`src/rtl/s3_cse_forney_pkg.sv`:
```
// Shared GF(2^8) constants, FSM encoding and arithmetic helpers for the Chien search / Forney block.
package s3_cse_forney_pkg;

  localparam logic [8:0] GF_POLY  = 9'h11D;
  localparam logic [7:0] GF_ALPHA = 8'h02;

  typedef enum logic [1:0] {
    ST_IDLE = 2'd0,
    ST_LOAD = 2'd1,
    ST_SCAN = 2'd2,
    ST_DONE = 2'd3
  } cse_state_e;

  function automatic logic [7:0] gf_mul(input logic [7:0] a, input logic [7:0] b);
    logic [7:0] p;
    logic [7:0] x;
    p = 8'h00;
    x = a;
    for (int i = 0; i < 8; i++) begin
      if (b[i]) p = p ^ x;
      x = {x[6:0], 1'b0} ^ (x[7] ? GF_POLY[7:0] : 8'h00);
    end
    return p;
  endfunction

  // a^254 == a^-1 for nonzero a; maps 0 to 0.
  function automatic logic [7:0] gf_inv(input logic [7:0] a);
    logic [7:0] sq;
    logic [7:0] r;
    sq = a;
    r  = 8'h01;
    for (int i = 0; i < 7; i++) begin
      sq = gf_mul(sq, sq);
      r  = gf_mul(r, sq);
    end
    return r;
  endfunction

  // alpha^k for any signed k; elaboration-time use only.
  function automatic logic [7:0] alpha_pow(input int k);
    int         e;
    logic [7:0] r;
    e = k % 255;
    if (e < 0) e = e + 255;
    r = 8'h01;
    for (int i = 0; i < 255; i++) begin
      if (i < e) r = gf_mul(r, GF_ALPHA);
    end
    return r;
  endfunction

endpackage

```
`src/rtl/gf2m8_inverse.sv`:
```
// Combinational GF(2^8) inverse over the 0x11D field (inverse of 0 is 0).
module gf2m8_inverse
  import s3_cse_forney_pkg::*;
(
  input  logic [7:0] a_i,
  output logic [7:0] z_o
);

  assign z_o = gf_inv(a_i);

endmodule

```
`src/rtl/gf2m8_multi.sv`:
```
// Combinational GF(2^8) multiplier over the 0x11D field.
module gf2m8_multi
  import s3_cse_forney_pkg::*;
(
  input  logic [7:0] a_i,
  input  logic [7:0] b_i,
  output logic [7:0] z_o
);

  assign z_o = gf_mul(a_i, b_i);

endmodule

```
`src/rtl/s3_cse_const_mul.sv`:
```
// Multiply by the elaboration-time constant alpha^K (K may be negative).
module s3_cse_const_mul
  import s3_cse_forney_pkg::*;
#(
  parameter int K = 1
) (
  input  logic [7:0] a_i,
  output logic [7:0] z_o
);

  localparam logic [7:0] C = alpha_pow(K);

  gf2m8_multi u_mul (
    .a_i(a_i),
    .b_i(C),
    .z_o(z_o)
  );

endmodule

```
`src/rtl/s3_cse_forney.sv`:
```
// Chien search plus Forney error evaluation for up to two errors, scanning positions N-1..0.
// Optional root counter / decode-failure flag enabled by defining S3_CSE_ERRCNT_EN.
module s3_cse_forney
  import s3_cse_forney_pkg::*;
#(
  parameter int N = 255
) (
  input  logic       clk,
  input  logic       rstn,
  input  logic       kes_done,
  input  logic [7:0] rs_lambda0,
  input  logic [7:0] rs_lambda1,
  input  logic [7:0] rs_lambda2,
  input  logic [7:0] rs_omega0,
  input  logic [7:0] rs_omega1,
  output logic       cse_busy,
  output logic       cse_valid,
  output logic [7:0] cse_pos,
  output logic [7:0] cse_eval,
  output logic       cse_done,
  output logic [1:0] err_cnt,
  output logic       uncorrectable,
  output cse_state_e dbg_state_o
);

  localparam logic [7:0] LAST_POS = 8'(N - 1);

  cse_state_e state_q, state_d;
  logic [7:0] lam0_q, lam1_q, lam2_q, om0_q, om1_q;
  logic [7:0] l1t_q, l2t_q, o0t_q;
  logic [7:0] j_q, pos_q, eval_q;
  logic       valid_q, done_q;
  logic [7:0] pre_l1, pre_l2, pre_o0, stp_l1, stp_l2, stp_o0;
  logic [7:0] sum_c, num_c, lam1_inv, quot_c, eval_c;
  logic       root_c;

  s3_cse_const_mul #(.K(-(N - 1)))     u_pre_l1 (.a_i(lam1_q), .z_o(pre_l1));
  s3_cse_const_mul #(.K(-2 * (N - 1))) u_pre_l2 (.a_i(lam2_q), .z_o(pre_l2));
  s3_cse_const_mul #(.K(N - 1))        u_pre_o0 (.a_i(om0_q),  .z_o(pre_o0));
  s3_cse_const_mul #(.K(1))            u_stp_l1 (.a_i(l1t_q),  .z_o(stp_l1));
  s3_cse_const_mul #(.K(2))            u_stp_l2 (.a_i(l2t_q),  .z_o(stp_l2));
  s3_cse_const_mul #(.K(-1))           u_stp_o0 (.a_i(o0t_q),  .z_o(stp_o0));

  // Terms hold lambda_k*alpha^(-k*j) and omega0*alpha^j for the position j being scanned.
  assign sum_c  = lam0_q ^ l1t_q ^ l2t_q;
  assign root_c = (sum_c == 8'h00) && ((lam1_q | lam2_q) != 8'h00);
  assign num_c  = o0t_q ^ om1_q;

  gf2m8_inverse u_inv (.a_i(lam1_q), .z_o(lam1_inv));
  gf2m8_multi   u_div (.a_i(num_c), .b_i(lam1_inv), .z_o(quot_c));

  assign eval_c = (root_c && (lam1_q != 8'h00)) ? quot_c : 8'h00;

  always_comb begin
    state_d = state_q;
    case (state_q)
      ST_IDLE: if (kes_done) state_d = ST_LOAD;
      ST_LOAD: state_d = ST_SCAN;
      ST_SCAN: if (j_q == 8'h00) state_d = ST_DONE;
      ST_DONE: state_d = ST_IDLE;
      default: state_d = ST_IDLE;
    endcase
  end

  always_ff @(posedge clk or negedge rstn) begin
    if (!rstn) begin
      state_q <= ST_IDLE;
      lam0_q  <= 8'h00;
      lam1_q  <= 8'h00;
      lam2_q  <= 8'h00;
      om0_q   <= 8'h00;
      om1_q   <= 8'h00;
      l1t_q   <= 8'h00;
      l2t_q   <= 8'h00;
      o0t_q   <= 8'h00;
      j_q     <= 8'h00;
      pos_q   <= 8'h00;
      eval_q  <= 8'h00;
      valid_q <= 1'b0;
      done_q  <= 1'b0;
    end else begin
      state_q <= state_d;
      valid_q <= (state_q == ST_SCAN);
      done_q  <= (state_q == ST_DONE);
      pos_q   <= (state_q == ST_SCAN) ? j_q : 8'h00;
      eval_q  <= (state_q == ST_SCAN) ? eval_c : 8'h00;
      case (state_q)
        ST_IDLE: if (kes_done) begin
          lam0_q <= rs_lambda0;
          lam1_q <= rs_lambda1;
          lam2_q <= rs_lambda2;
          om0_q  <= rs_omega0;
          om1_q  <= rs_omega1;
        end
        ST_LOAD: begin
          l1t_q <= pre_l1;
          l2t_q <= pre_l2;
          o0t_q <= pre_o0;
          j_q   <= LAST_POS;
        end
        ST_SCAN: begin
          l1t_q <= stp_l1;
          l2t_q <= stp_l2;
          o0t_q <= stp_o0;
          j_q   <= j_q - 8'h01;
        end
        default: ;
      endcase
    end
  end

  // cse_valid qualifies cse_pos/cse_eval for one cycle each; there is no backpressure.
  assign cse_busy    = (state_q != ST_IDLE);
  assign cse_valid   = valid_q;
  assign cse_pos     = pos_q;
  assign cse_eval    = eval_q;
  assign cse_done    = done_q;
  assign dbg_state_o = state_q;

`ifdef S3_CSE_ERRCNT_EN
  logic [1:0] cnt_q;
  logic       unc_q;
  logic [1:0] deg_c;

  assign deg_c = (lam2_q != 8'h00) ? 2'd2 : ((lam1_q != 8'h00) ? 2'd1 : 2'd0);

  always_ff @(posedge clk or negedge rstn) begin
    if (!rstn) begin
      cnt_q <= 2'd0;
      unc_q <= 1'b0;
    end else begin
      case (state_q)
        ST_LOAD: begin
          cnt_q <= 2'd0;
          unc_q <= 1'b0;
        end
        ST_SCAN: if (root_c && (cnt_q != 2'd3)) cnt_q <= cnt_q + 2'd1;
        ST_DONE: unc_q <= (cnt_q != deg_c) || ((lam2_q != 8'h00) && (lam1_q == 8'h00));
        default: ;
      endcase
    end
  end

  assign err_cnt       = cnt_q;
  assign uncorrectable = unc_q;
`else
  assign err_cnt       = 2'd0;
  assign uncorrectable = 1'b0;
`endif

endmodule

```
`config.mk`:
```
export PLATFORM = asap7
export DESIGN_NAME = s3_cse_forney
export DESIGN_NICKNAME = d
export VERILOG_FILES = /design/src/rtl/s3_cse_forney_pkg.sv /design/src/rtl/gf2m8_inverse.sv /design/src/rtl/gf2m8_multi.sv /design/src/rtl/s3_cse_const_mul.sv /design/src/rtl/s3_cse_forney.sv
export SDC_FILE = /design/constraint.sdc
export NUM_CORES = 1
export LEC_CHECK = 0
export BUFFER_PORTS_ARGS = -buffer_cell BUFx2_ASAP7_75t_R
export CAP_MARGIN = 20
export CORE_ASPECT_RATIO = 0.8
export CORE_MARGIN = 1
export CORE_UTILIZATION = 43
export CORNER = BC
export DETAILED_ROUTE_END_ITERATION = 10
export GPL_ROUTABILITY_DRIVEN = 1
export GPL_TIMING_DRIVEN = 0
export HOLD_SLACK_MARGIN = 6.0
export PLACE_DENSITY_LB_ADDON = 0.2
export SLEW_MARGIN = 5
export SYNTH_ARGS = -nofsm -noshare
export SYNTH_HDL_FRONTEND = slang
export SYNTH_SLANG_ARGS = --single-unit
```
`constraint.sdc`:
```
# times in ps, capacitances in fF
create_clock -name clk -period 2510 [get_ports clk]
set_input_delay 376.5 -clock clk [delete_from_list [all_inputs] [get_ports clk]]
set_output_delay 376.5 -clock clk [all_outputs]
set_load 0.5 [all_outputs]
```
==> impl_results.md, run 1 <==
* Outcome: finished clean
* Max-slew violation count at 0
* Die Width at 30.59 um
* M3 Routed Length at 3.193 mm
* Max-capacitance violation count at 0
* Die height at 24.87 um
* Cells on worst reg2reg path at 55
* Pin count of the biggest net entering global routing at 35
* Most common flop cell mapped by yosys: DFFASRHQNx1
* Cell family with most CP delay: XOR/XNOR gates
* Routed vias at 21340
* Iter 0 DRT Violations at 507
* Number of port buffers at 63
* Post-synth ARST share at 100.0%
* Crit path time final at 1507 ps
* Worst endpoint required time at 2540 ps
* Critical Setup Path Class: flip-flop to flip-flop
* Share of cells above drive strength 1 at 48.25%
* Critical Path Sink Type: flip-flop
* Headroom to the max-slew limit at 61.77%
* Post-route design area at 299.3 sq um
* Total I/O pin count at 67
* Antenna-violating nets left at 0
* Count of cells along the worst hold path at 1
* Number of hold violations in the final report at 0
* Slowest stage cell on the critical path: XNOR2x2
* Actual slew at the worst max-slew pin at 122.3 ps
* Cell area after technology mapping at 281.1 sq um
* # resized after CTS at 0
* Total congestion overflow at 0
* Post-CTS setup buffer count at 0
* Die area at 760.7 sq um
* Count of cell instances traversed by the critical path at 55
* M4 Routed Length at 643 um
* Clk Tree Root Cell: BUFx8
* Maximum clock frequency at 0.6634 GHz
* Synthesized instance count at 2224
* NumNets Final at 2436
* Diodes inserted at 0
* TritonCTS Buffers at 9
* H-Tree Depth at 3
* Gpl congestion at 0.6043
* Worst-path clk slew at 17 ps
* Maximum single-stage delay on the critical path at 48 ps
* Global-route wire length before repair at 10.54 mm
* Crit path launch type: flip-flop
* Via density per instance at 8.177
* Synth Register Bits at 92
* Length of the first detailed-routing pass in iterations at 4
* Num Clock Sinks at 92
* Number of warnings printed during yosys synthesis at 1
* Starting Density at 43.48%
* Worst min-delay path category: flip-flop to flip-flop
* DR WL/cell at 2.693 um
* Fin crit share at 60.06%
* Routed wire length at 7.026 mm
* Area of the placeable core at 646.7 sq um
* Post-detailed-placement cell area at 296.6 sq um
* Sum of routed wire segments on M2 at 3.124 mm
* Buffer and inverter count on the worst path at 6
* Count of hold-fix buffers inserted at cts at 0
* Number of global-route vias before repair at 18880
* Total negative slack at 0 ps
* Worst clock skew on the final layout at 4.256 ps
* Row Count at 84
* Post-synthesis cell type count at 50
* Seq/Total Area, Yosys at 12.40%
* Maximum root-to-sink buffer count at 2
* Signal arrival time at the worst endpoint at 1537 ps
* Avg Inst Size Synth at 0.1264 sq um
* DRC errors left at 0
* Setup repair after global routing missed its margin: no
* Overall fraction of global-route tracks in use at 10.85%
* Biggest fanout along the worst timing path at 10
* Final HPWL DP at 5.488 mm
* Most repeated library cell on the critical path: XNOR2x1
* Area overhead of the layout relative to synthesis at 6.467%
* Worst skew pair latency at 45 ps
* Clock tree from TritonCTS: built
* Setup-failing EPs final at 0
## routing by layer
metal / vias to the layer above / GRT usage (%) / share of wire (%)
M4: 84 / 1.675 / 9.2
M1: 7748 / - / -
M3: 1341 / 20.44 / 45
M5: 0 / 0.6484 / 0.93
M6: 0 / 0 / 0
M2: 12160 / 29.87 / 44
M7: - / 0 / 0
## worst paths after layout
check                      slack, ps  startpoint          end
max                             1003   lam1_q[5]  cse_eval[4]
min                               43    o0t_q[7]     o0t_q[7]
max reg2reg                     1003   lam1_q[5]  cse_eval[4]
min reg2reg                       43    o0t_q[7]     o0t_q[7]
max in group asynchronous       2054        rstn       j_q[1]
min in group asynchronous        343        rstn  cse_eval[6]
## stage by stage
| stage | setup slack [ps] | hold WS [ps] | utilization [%] | std cells |
|---|---|---|---|---|
| after detailed placement | 1033 | 43.23 | 45.87 | 2593 |
| after CTS | 1029 | 43.50 | 46.29 | 2609 |
| final | 1003 | 43.30 | 46.29 | 2609 |
| after global routing | 968.0 | 45.42 | 46.29 | 2609 |
| after global placement | 1042 | 42.49 | 45.77 | 2591 |
| after floorplan | 1163 | 41.27 | - | 2317 |
## cell usage in the layout, fill, tap and decap left out, types with 8 or more instances in the layout
| master | Yosys | layout |
|---|---|---|
| AO221x1 | 16 | 16 |
| AO32x1 | 13 | 13 |
| BUFx2 | 105 | 169 |
| BUFx3 | 10 | 10 |
| INVx1 | 83 | 83 |
| OA211x2 | 60 | 60 |
| BUFx8 | 0 | 9 |
| AOI22x1 | 8 | 8 |
| XNOR2x1 | 89 | 89 |
| NOR3x1 | 15 | 15 |
| NAND3x1 | 24 | 24 |
| AND3x1 | 137 | 137 |
| DFFASRHQNx1 | 92 | 92 |
| XNOR2x2 | 411 | 411 |
| AND2x2 | 208 | 208 |
| TIEHIx1 | 1 | 92 |
| NOR2x1 | 105 | 105 |
| AND4x1 | 34 | 34 |
| OR3x1 | 111 | 111 |
| OR2x2 | 27 | 27 |
| AOI21x1 | 41 | 41 |
| AO21x1 | 151 | 151 |
| NAND2x1 | 110 | 110 |
| OA31x2 | 11 | 11 |
| OAI21x1 | 33 | 33 |
| XOR2x2 | 86 | 86 |
| OA21x2 | 96 | 96 |
| OR4x1 | 22 | 22 |
| AO22x1 | 26 | 26 |
| AO211x2 | 17 | 17 |
| AOI211x1 | 17 | 17 |
| BUFx6f | 10 | 10 |
## synthesized netlist by cell type, drive strengths merged, types with 2 or more instances
master     instances  area, sq um
OR2               27        2.362
AO211             17        3.966
BUF              129        10.45
OAI22              5       0.7290
AO31               7        1.633
AOI21             41        4.782
OR3              115        10.12
AO22              26        3.412
OA33               2       0.2916
OA211             60        6.998
OA22               3       0.4374
AND4              34        3.470
NOR3              16        2.697
OA21              96        9.798
AND2             209        18.34
AOI221             3       0.6124
AOI22              8        1.166
AOI211            17        2.974
XNOR2            500        81.49
DFFASRHQN         92        34.88
NAND2            113        10.06
OA31              11        2.406
OR5                5       0.5832
AO21             155        13.62
AO32              13        1.516
AND5               5       0.5832
XOR2              87        13.97
NOR2             105        9.185
OR4               22        2.245
AND3             139        12.19
AO221             16        2.333
NAND3             24        3.849
INV               85        3.747
OAI21             33        3.849
## layout make-up
cell class / count / area (sq um)
sequential: 92 / 34.88
multi-input combinational: 1916 / 232.0
clock inverter: 6 / 1.079
tie: 95 / 4.155
inverter: 85 / 3.747
buffer: 129 / 10.45
tap: 211 / 6.153
timing repair buffer: 65 / 5.234
clock buffer: 10 / 1.648
fill: 3326 / 347.3
## cell families (layout without fill, tap and decap cells)
family                    Yosys count  after routing  synth area share, %
and+or+nand+nor                   814            814                26.92
xor gates and xnor gates          587            587                33.95
buffers and inverters             214            295                5.051
AOI/OAI and AO/OA                 515            515                21.64
other                               2             95              0.03112
DFF                                92             92                12.40
## state kept, by name (all words and copies together), names as in the netlist
register	count
cse_done	1
cse_eval	8
cse_pos	8
cse_valid	1
dbg_state_o	2
j_q	8
l1t_q	8
l2t_q	8
lam0_q	8
lam1_q	8
lam2_q	8
o0t_q	8
om0_q	8
om1_q	8
## worst register-to-register path, delay by kind of cell (launching register included)
| family | cells | stage delay (ps) |
|---|---|---|
| AO/OA/AOI/OAI | 9 | 219 |
| XOR/XNOR | 27 | 783 |
| buffers and inverters | 6 | 158 |
| flip-flops | 1 | 44 |
| AND/OR/NAND/NOR | 13 | 289 |
Power of run 1 is left out: the tool's default activity adds up to more than one toggle a clock period on the data nets, which glitch-free logic cannot reach.
==> run 2, diff against run 1 <==
Clock period 2510 ps to 1260 ps, I/O delays scaled along.
==> run 2 against run 1 <==
The run now ends with setup timing unresolved. Hold slack hardly changed. Critical path depth is 2 lower. Setup slack worse by 1100 ps. Die area stayed put. Flip-flop and latch count stayed put. Cell count is 7.2% higher. Routed wire length is 3.1% higher. Register-to-register slack worse by 1100 ps. First-iteration DRC count is 0.99% higher. Sequential share of layout area is 0.82 points lower. Clock skew is 1.2 ps higher. Core utilization is 3.5 points higher. Highest routed layer is now M6.
==> impl_results.md, run 2 (synthesis results as in run 1) <==
* Final HPWL DP at 5.465 mm (was 5.488 mm)
* Commonest cells after routing, fill and taps aside: XNOR2x2 (411), AND2x2 (199), BUFx3 (168) (was XNOR2x2 (411), AND2x2 (208), BUFx2 (169))
* Fin crit share at 107.3% (was 60.06%)
* Crit path time final at 1352 ps (was 1507 ps)
* Sum of routed wire segments on M2 at 3.078 mm (was 3.124 mm)
* Die Width at 30.59 um (unchanged)
* Global-route wire length before repair at 10.82 mm (was 10.54 mm)
* Signal arrival time at the worst endpoint at 1382 ps (was 1537 ps)
* Max-capacitance violation count at 0 (unchanged)
* Area of the placeable core at 646.7 sq um (unchanged)
* Headroom to the max-slew limit at 64.12% (was 61.77%)
* Starting Density at 43.48% (unchanged)
* Maximum clock frequency at 0.7396 GHz (was 0.6634 GHz)
* Antenna-violating nets left at 0 (unchanged)
* Failing checks: setup timing
* NumNets Final at 2625 (was 2436)
* Area overhead of the layout relative to synthesis at 14.57% (was 6.467%)
* Die height at 24.87 um (unchanged)
* Die area at 760.7 sq um (unchanged)
* Routed vias at 22300 (was 21340)
* Setup repair after global routing missed its margin: yes (was no)
* Slowest stage cell on the critical path: DFFASRHQNx1 (was XNOR2x2)
* Worst skew pair latency at 46 ps (was 45 ps)
* Share of cells above drive strength 1 at 53.87% (was 48.25%)
* Setup slack of the critical path after layout at -92.12 ps (was 1003 ps)
* Length of the first detailed-routing pass in iterations at 6 (was 4)
* Critical Setup Path Class: flip-flop to flip-flop (unchanged)
* Diodes inserted at 0 (unchanged)
* Via density per instance at 7.972 (was 8.177)
* Outcome: complete, but fails checks (was finished clean)
* Overall fraction of global-route tracks in use at 11.14% (was 10.85%)
* Iter 0 DRT Violations at 512 (was 507)
* Worst min-delay path category: flip-flop to flip-flop (unchanged)
* Clk Tree Root Cell: BUFx8 (unchanged)
* Worst clock skew on the final layout at 5.494 ps (was 4.256 ps)
* TritonCTS Buffers at 9 (unchanged)
* Setup-failing EPs final at 8 (was 0)
* Fill count at 3387 (was 3326)
* Critical Path Start: lam1_q[6] (was lam1_q[5])
* Startpoint of the lowest-slack hold path: o0t_q[7] (unchanged)
* Timing endpoint of the critical path: cse_eval[4] (unchanged)
* Total I/O pin count at 67 (unchanged)
* Final core occ at 49.81% (was 46.29%)
* Worst-path clk slew at 17 ps (about the same)
* M4 Routed Length at 776 um (was 643 um)
* Cells on worst reg2reg path at 53 (was 55)
* DRC errors left at 0 (unchanged)
* Pin count of the biggest net entering global routing at 42 (was 35)
* Worst endpoint required time at 1290 ps (was 2540 ps)
* Total congestion overflow at 0 (unchanged)
* Number of global-route vias before repair at 19540 (was 18880)
* H-Tree Depth at 3 (unchanged)
* Actual slew at the worst max-slew pin at 114.8 ps (was 122.3 ps)
* Count of cells along the worst hold path at 1 (unchanged)
* Worst hold slack at 43.25 ps (was 43.30 ps)
* DR WL/cell at 2.589 um (was 2.693 um)
* Maximum single-stage delay on the critical path at 56 ps (was 48 ps)
* Reg-to-Reg End: cse_eval[4] (unchanged)
* M3 Routed Length at 3.312 mm (was 3.193 mm)
* Number of port buffers at 63 (unchanged)
* Biggest fanout along the worst timing path at 10 (unchanged)
* Clock tree from TritonCTS: built (unchanged)
* Max-slew violation count at 0 (unchanged)
* Gpl congestion at 0.6029 (was 0.6043)
* Number of hold violations in the final report at 0 (unchanged)
* Routed wire length at 7.242 mm (was 7.026 mm)
* Worst flop-to-flop path startpoint: lam1_q[6] (was lam1_q[5])
* Most repeated library cell on the critical path: XNOR2x2 (was XNOR2x1)
* Maximum root-to-sink buffer count at 2 (unchanged)
* Most common library cell in the layout ignoring fill and taps: XNOR2x2 (unchanged)
* Num Clock Sinks at 92 (unchanged)
* R2R setup slack at -92 ps (was 1003 ps)
* Critical Path Sink Type: flip-flop (unchanged)
* Row Count at 84 (unchanged)
* Crit path launch type: flip-flop (unchanged)
[run 2: changes by cell type in the layout (fill, tap and decap cells not counted), sizes merged]
cell and delta:
BUF +186, XNOR2 +2
[run 2: stage by stage]
step | instance area (sq um) | setup TNS, ps | setup slack [ps] | cells
global route | 322.1 | -873.6 | -114.6 | 2797
floorplan | 285.5 | -622.9 | -81.70 | 2317
detailed placement | 296.9 | -1631 | -209.5 | 2593
finish | 322.1 | -692.7 | -92.12 | 2797
global placement | 296.2 | -1586 | -203.2 | 2591
CTS | 314.8 | -641.0 | -84.74 | 2738
[run 2: worst min-delay path by stage]
stage	endpoint
2_1_floorplan	o0t_q[7]
3_3_place_gp	o0t_q[7]
3_5_place_dp	o0t_q[7]
4_1_cts	o0t_q[7]
5_1_grt	o0t_q[7]
6_report	o0t_q[7]
[run 2: per-layer routing]
layer	part of all wire (%)	track usage, %	up-vias
M2	43	30.02	12570
M6	0.055	0	0
M5	0.95	0.7069	10
M3	46	21.19	1503
M4	11	2.151	100
M1	-	-	8115
M7	0	0	-
[run 2: repair_timing]
action / CTS / global route
endpoints found under the setup margin: 8 / 8
gates cloned: 3 / 1
setup buffers: 130 / 58
hold buffers: 0 / 0
gates resized for setup: 85 / 38
pin swaps: 138 / 131
[run 2: layout make-up]
type,instances,area [sq um],area share [%]
Timing Repair Buffer,255,23.66,7.347
Sequential cell,92,34.88,10.83
Tie cell,95,4.155,1.290
Clock inverter,6,1.006,0.3123
Tap cell,211,6.153,1.910
Inverter,85,3.762,1.168
Buffer,126,11.71,3.635
Clock buffer,9,1.575,0.4889
Multi-Input combinational cell,1918,235.2,73.02
[run 2: critical path: cells and delay by family (launching register included)]
family / cells / cell delay [ps]
AO/OA/AOI/OAI: 13 / 311
flip-flops: 1 / 56
AND/OR/NAND/NOR: 13 / 286
XOR/XNOR: 24 / 594
buffers and inverters: 3 / 68
Power of run 2 is left out for the same reason.
==> run 3, diff against run 2 <==
Settings changed: SETUP_SLACK_MARGIN from default to 40.0.
==> run 3 against run 2 <==
The run still ends with setup timing unresolved. Sequential share of layout area rose by 0.080 points. First-iteration DRC count down 12%. Via count decreased by 1.0%. Global-route usage is 0.072 points lower. Hold slack about the same. Critical path depth rose by 1. Register-to-register slack got worse by 6 ps. Critical path type unchanged.
==> impl_results.md, run 3 (synthesis results as in run 1) <==
* Area of the placeable core at 646.7 sq um (unchanged)
* TritonCTS Buffers at 9 (unchanged)
* Signal arrival time at the worst endpoint at 1388 ps (was 1382 ps)
* Share of cells above drive strength 1 at 53.50% (was 53.87%)
* Most common library cell in the layout ignoring fill and taps: XNOR2x2 (unchanged)
* Diodes inserted at 0 (unchanged)
* NumNets Final at 2609 (was 2625)
* Via density per instance at 7.935 (was 7.972)
* Length of the first detailed-routing pass in iterations at 4 (was 6)
* Maximum clock frequency at 0.7363 GHz (was 0.7396 GHz)
* Routed vias at 22070 (was 22300)
* Starting Density at 43.48% (unchanged)
* Routed wire length at 7.183 mm (was 7.242 mm)
* H-Tree Depth at 3 (unchanged)
* Worst-path clk slew at 17 ps (about the same)
* Slowest stage cell on the critical path: DFFASRHQNx1 (unchanged)
* Number of hold violations in the final report at 0 (unchanged)
* Actual slew at the worst max-slew pin at 112.2 ps (was 114.8 ps)
* Failing checks: setup timing (unchanged)
* Clock tree from TritonCTS: built (unchanged)
* Commonest cells after routing, fill and taps aside: XNOR2x2 (411), AND2x2 (200), BUFx3 (160) (was XNOR2x2 (411), AND2x2 (199), BUFx3 (168))
* Crit path launch type: flip-flop (unchanged)
* Worst min-delay path category: flip-flop to flip-flop (unchanged)
* DRC errors left at 0 (unchanged)
* Final HPWL DP at 5.465 mm (unchanged)
* Area overhead of the layout relative to synthesis at 13.72% (was 14.57%)
* Maximum root-to-sink buffer count at 2 (unchanged)
* Pin count of the biggest net entering global routing at 42 (unchanged)
* Row Count at 84 (unchanged)
* DR WL/cell at 2.583 um (was 2.589 um)
* M4 Routed Length at 760 um (was 776 um)
* Most repeated library cell on the critical path: XNOR2x2 (unchanged)
* Number of global-route vias before repair at 19450 (was 19540)
* M3 Routed Length at 3.275 mm (was 3.312 mm)
* Gpl congestion at 0.6029 (unchanged)
* Critical Path Sink Type: flip-flop (unchanged)
* Maximum single-stage delay on the critical path at 60 ps (was 56 ps)
* Critical Setup Path Class: flip-flop to flip-flop (unchanged)
* Overall fraction of global-route tracks in use at 11.07% (was 11.14%)
* Setup-failing EPs final at 8 (unchanged)
* Max-slew violation count at 0 (unchanged)
* Total I/O pin count at 67 (unchanged)
* Iter 0 DRT Violations at 452 (was 512)
* Outcome: complete, but fails checks (unchanged)
* Die height at 24.87 um (unchanged)
* Antenna-violating nets left at 0 (unchanged)
* Worst skew pair latency at 46 ps (about the same)
* Max-capacitance violation count at 0 (unchanged)
* Count of hold-fix buffers inserted at cts at 0 (unchanged)
* Num Clock Sinks at 92 (unchanged)
* Fin crit share at 107.8% (was 107.3%)
* Global-route wire length before repair at 10.75 mm (was 10.82 mm)
* Clk Tree Root Cell: BUFx8 (unchanged)
* Die Width at 30.59 um (unchanged)
* Die area at 760.7 sq um (unchanged)
* Biggest fanout along the worst timing path at 10 (unchanged)
* Worst clock skew on the final layout at 5.192 ps (was 5.494 ps)
* Crit path time final at 1358 ps (was 1352 ps)
* Setup slack of the critical path after layout at -98.14 ps (was -92.12 ps)
* Setup repair after global routing missed its margin: yes (unchanged)
* Number of port buffers at 63 (unchanged)
* Worst endpoint required time at 1290 ps (about the same)
* Total congestion overflow at 0 (unchanged)
* Sum of routed wire segments on M2 at 3.070 mm (was 3.078 mm)
* Headroom to the max-slew limit at 64.94% (was 64.12%)
* Worst hold slack at 43.22 ps (was 43.25 ps)
==> run 3: changes by cell type in the layout (fill, tap and decap cells not counted), moves of 3 or more <==
cell	delta
AND3x1	+3
BUFx3	-8
BUFx6f	-9
OR3x1	+3
OR3x2	-3
==> run 3: worst max-delay path: cells and delay by family (launching register included) <==
family / cells / cell delay (ps)
xor+xnor: 24 / 592
compound gates: 13 / 309
simple gates: 13 / 279
buf+inv: 4 / 81
flops: 1 / 60
==> run 3: final timing paths <==
| path | from | endpoint | slack, ps | cells after the start |
|---|---|---|---|---|
| min in group asynchronous | rstn | cse_eval[6] | 155 | 1 |
| max in group asynchronous | rstn | lam2_q[0] | 1000 | 3 |
| min | o0t_q[7] | o0t_q[7] | 43 | 1 |
| max | lam1_q[6] | cse_eval[4] | -98 | 54 |
| max reg2reg | lam1_q[6] | cse_eval[4] | -98 | 54 |
| min reg2reg | o0t_q[7] | o0t_q[7] | 43 | 1 |
==> run 3: per-layer routing <==
layer  up-vias  global-route usage (%)
M1        8082                       -
M2       12450                   29.66
M3        1434                   21.02
M4          99                   2.298
M5           2                  0.7600
M6           0                       0
M7           -                       0
==> run 3: stage by stage <==
step           instance area [sq um]  TNS, ps  std cells  utilization, %  setup slack [ps]
6_report                       319.7   -753.1       2781           49.44            -98.14
5_1_grt                        319.7   -939.3       2781           49.44            -122.3
4_1_cts                        313.5   -704.9       2729           48.48            -91.36
3_5_place_dp                   296.9    -1631       2593           45.91            -209.5
3_3_place_gp                   296.2    -1586       2591           45.81            -203.2
2_1_floorplan                  285.5   -622.9       2317               -            -81.70
==> run 3: cell type report <==
| type | instances | area [sq um] |
|---|---|---|
| fillers | 3371 | 326.9 |
| multi-input cells | 1918 | 234.9 |
| flip-flops and latches | 92 | 34.88 |
| repair buffers | 236 | 21.45 |
| plain buffers | 129 | 11.80 |
| well taps | 211 | 6.153 |
| tie cells | 95 | 4.155 |
| inverters | 85 | 3.776 |
| clock buffers | 9 | 1.575 |
| clock inverters | 6 | 1.006 |
==> run 3: what timing repair did <==
item	4_1_cts	5_1_grt
endpoints found under the setup margin	8	8
gates resized for setup	70	37
setup buffers	119	51
pin swaps	127	130
cloned	2	1
Power of run 3 is left out for the same reason.
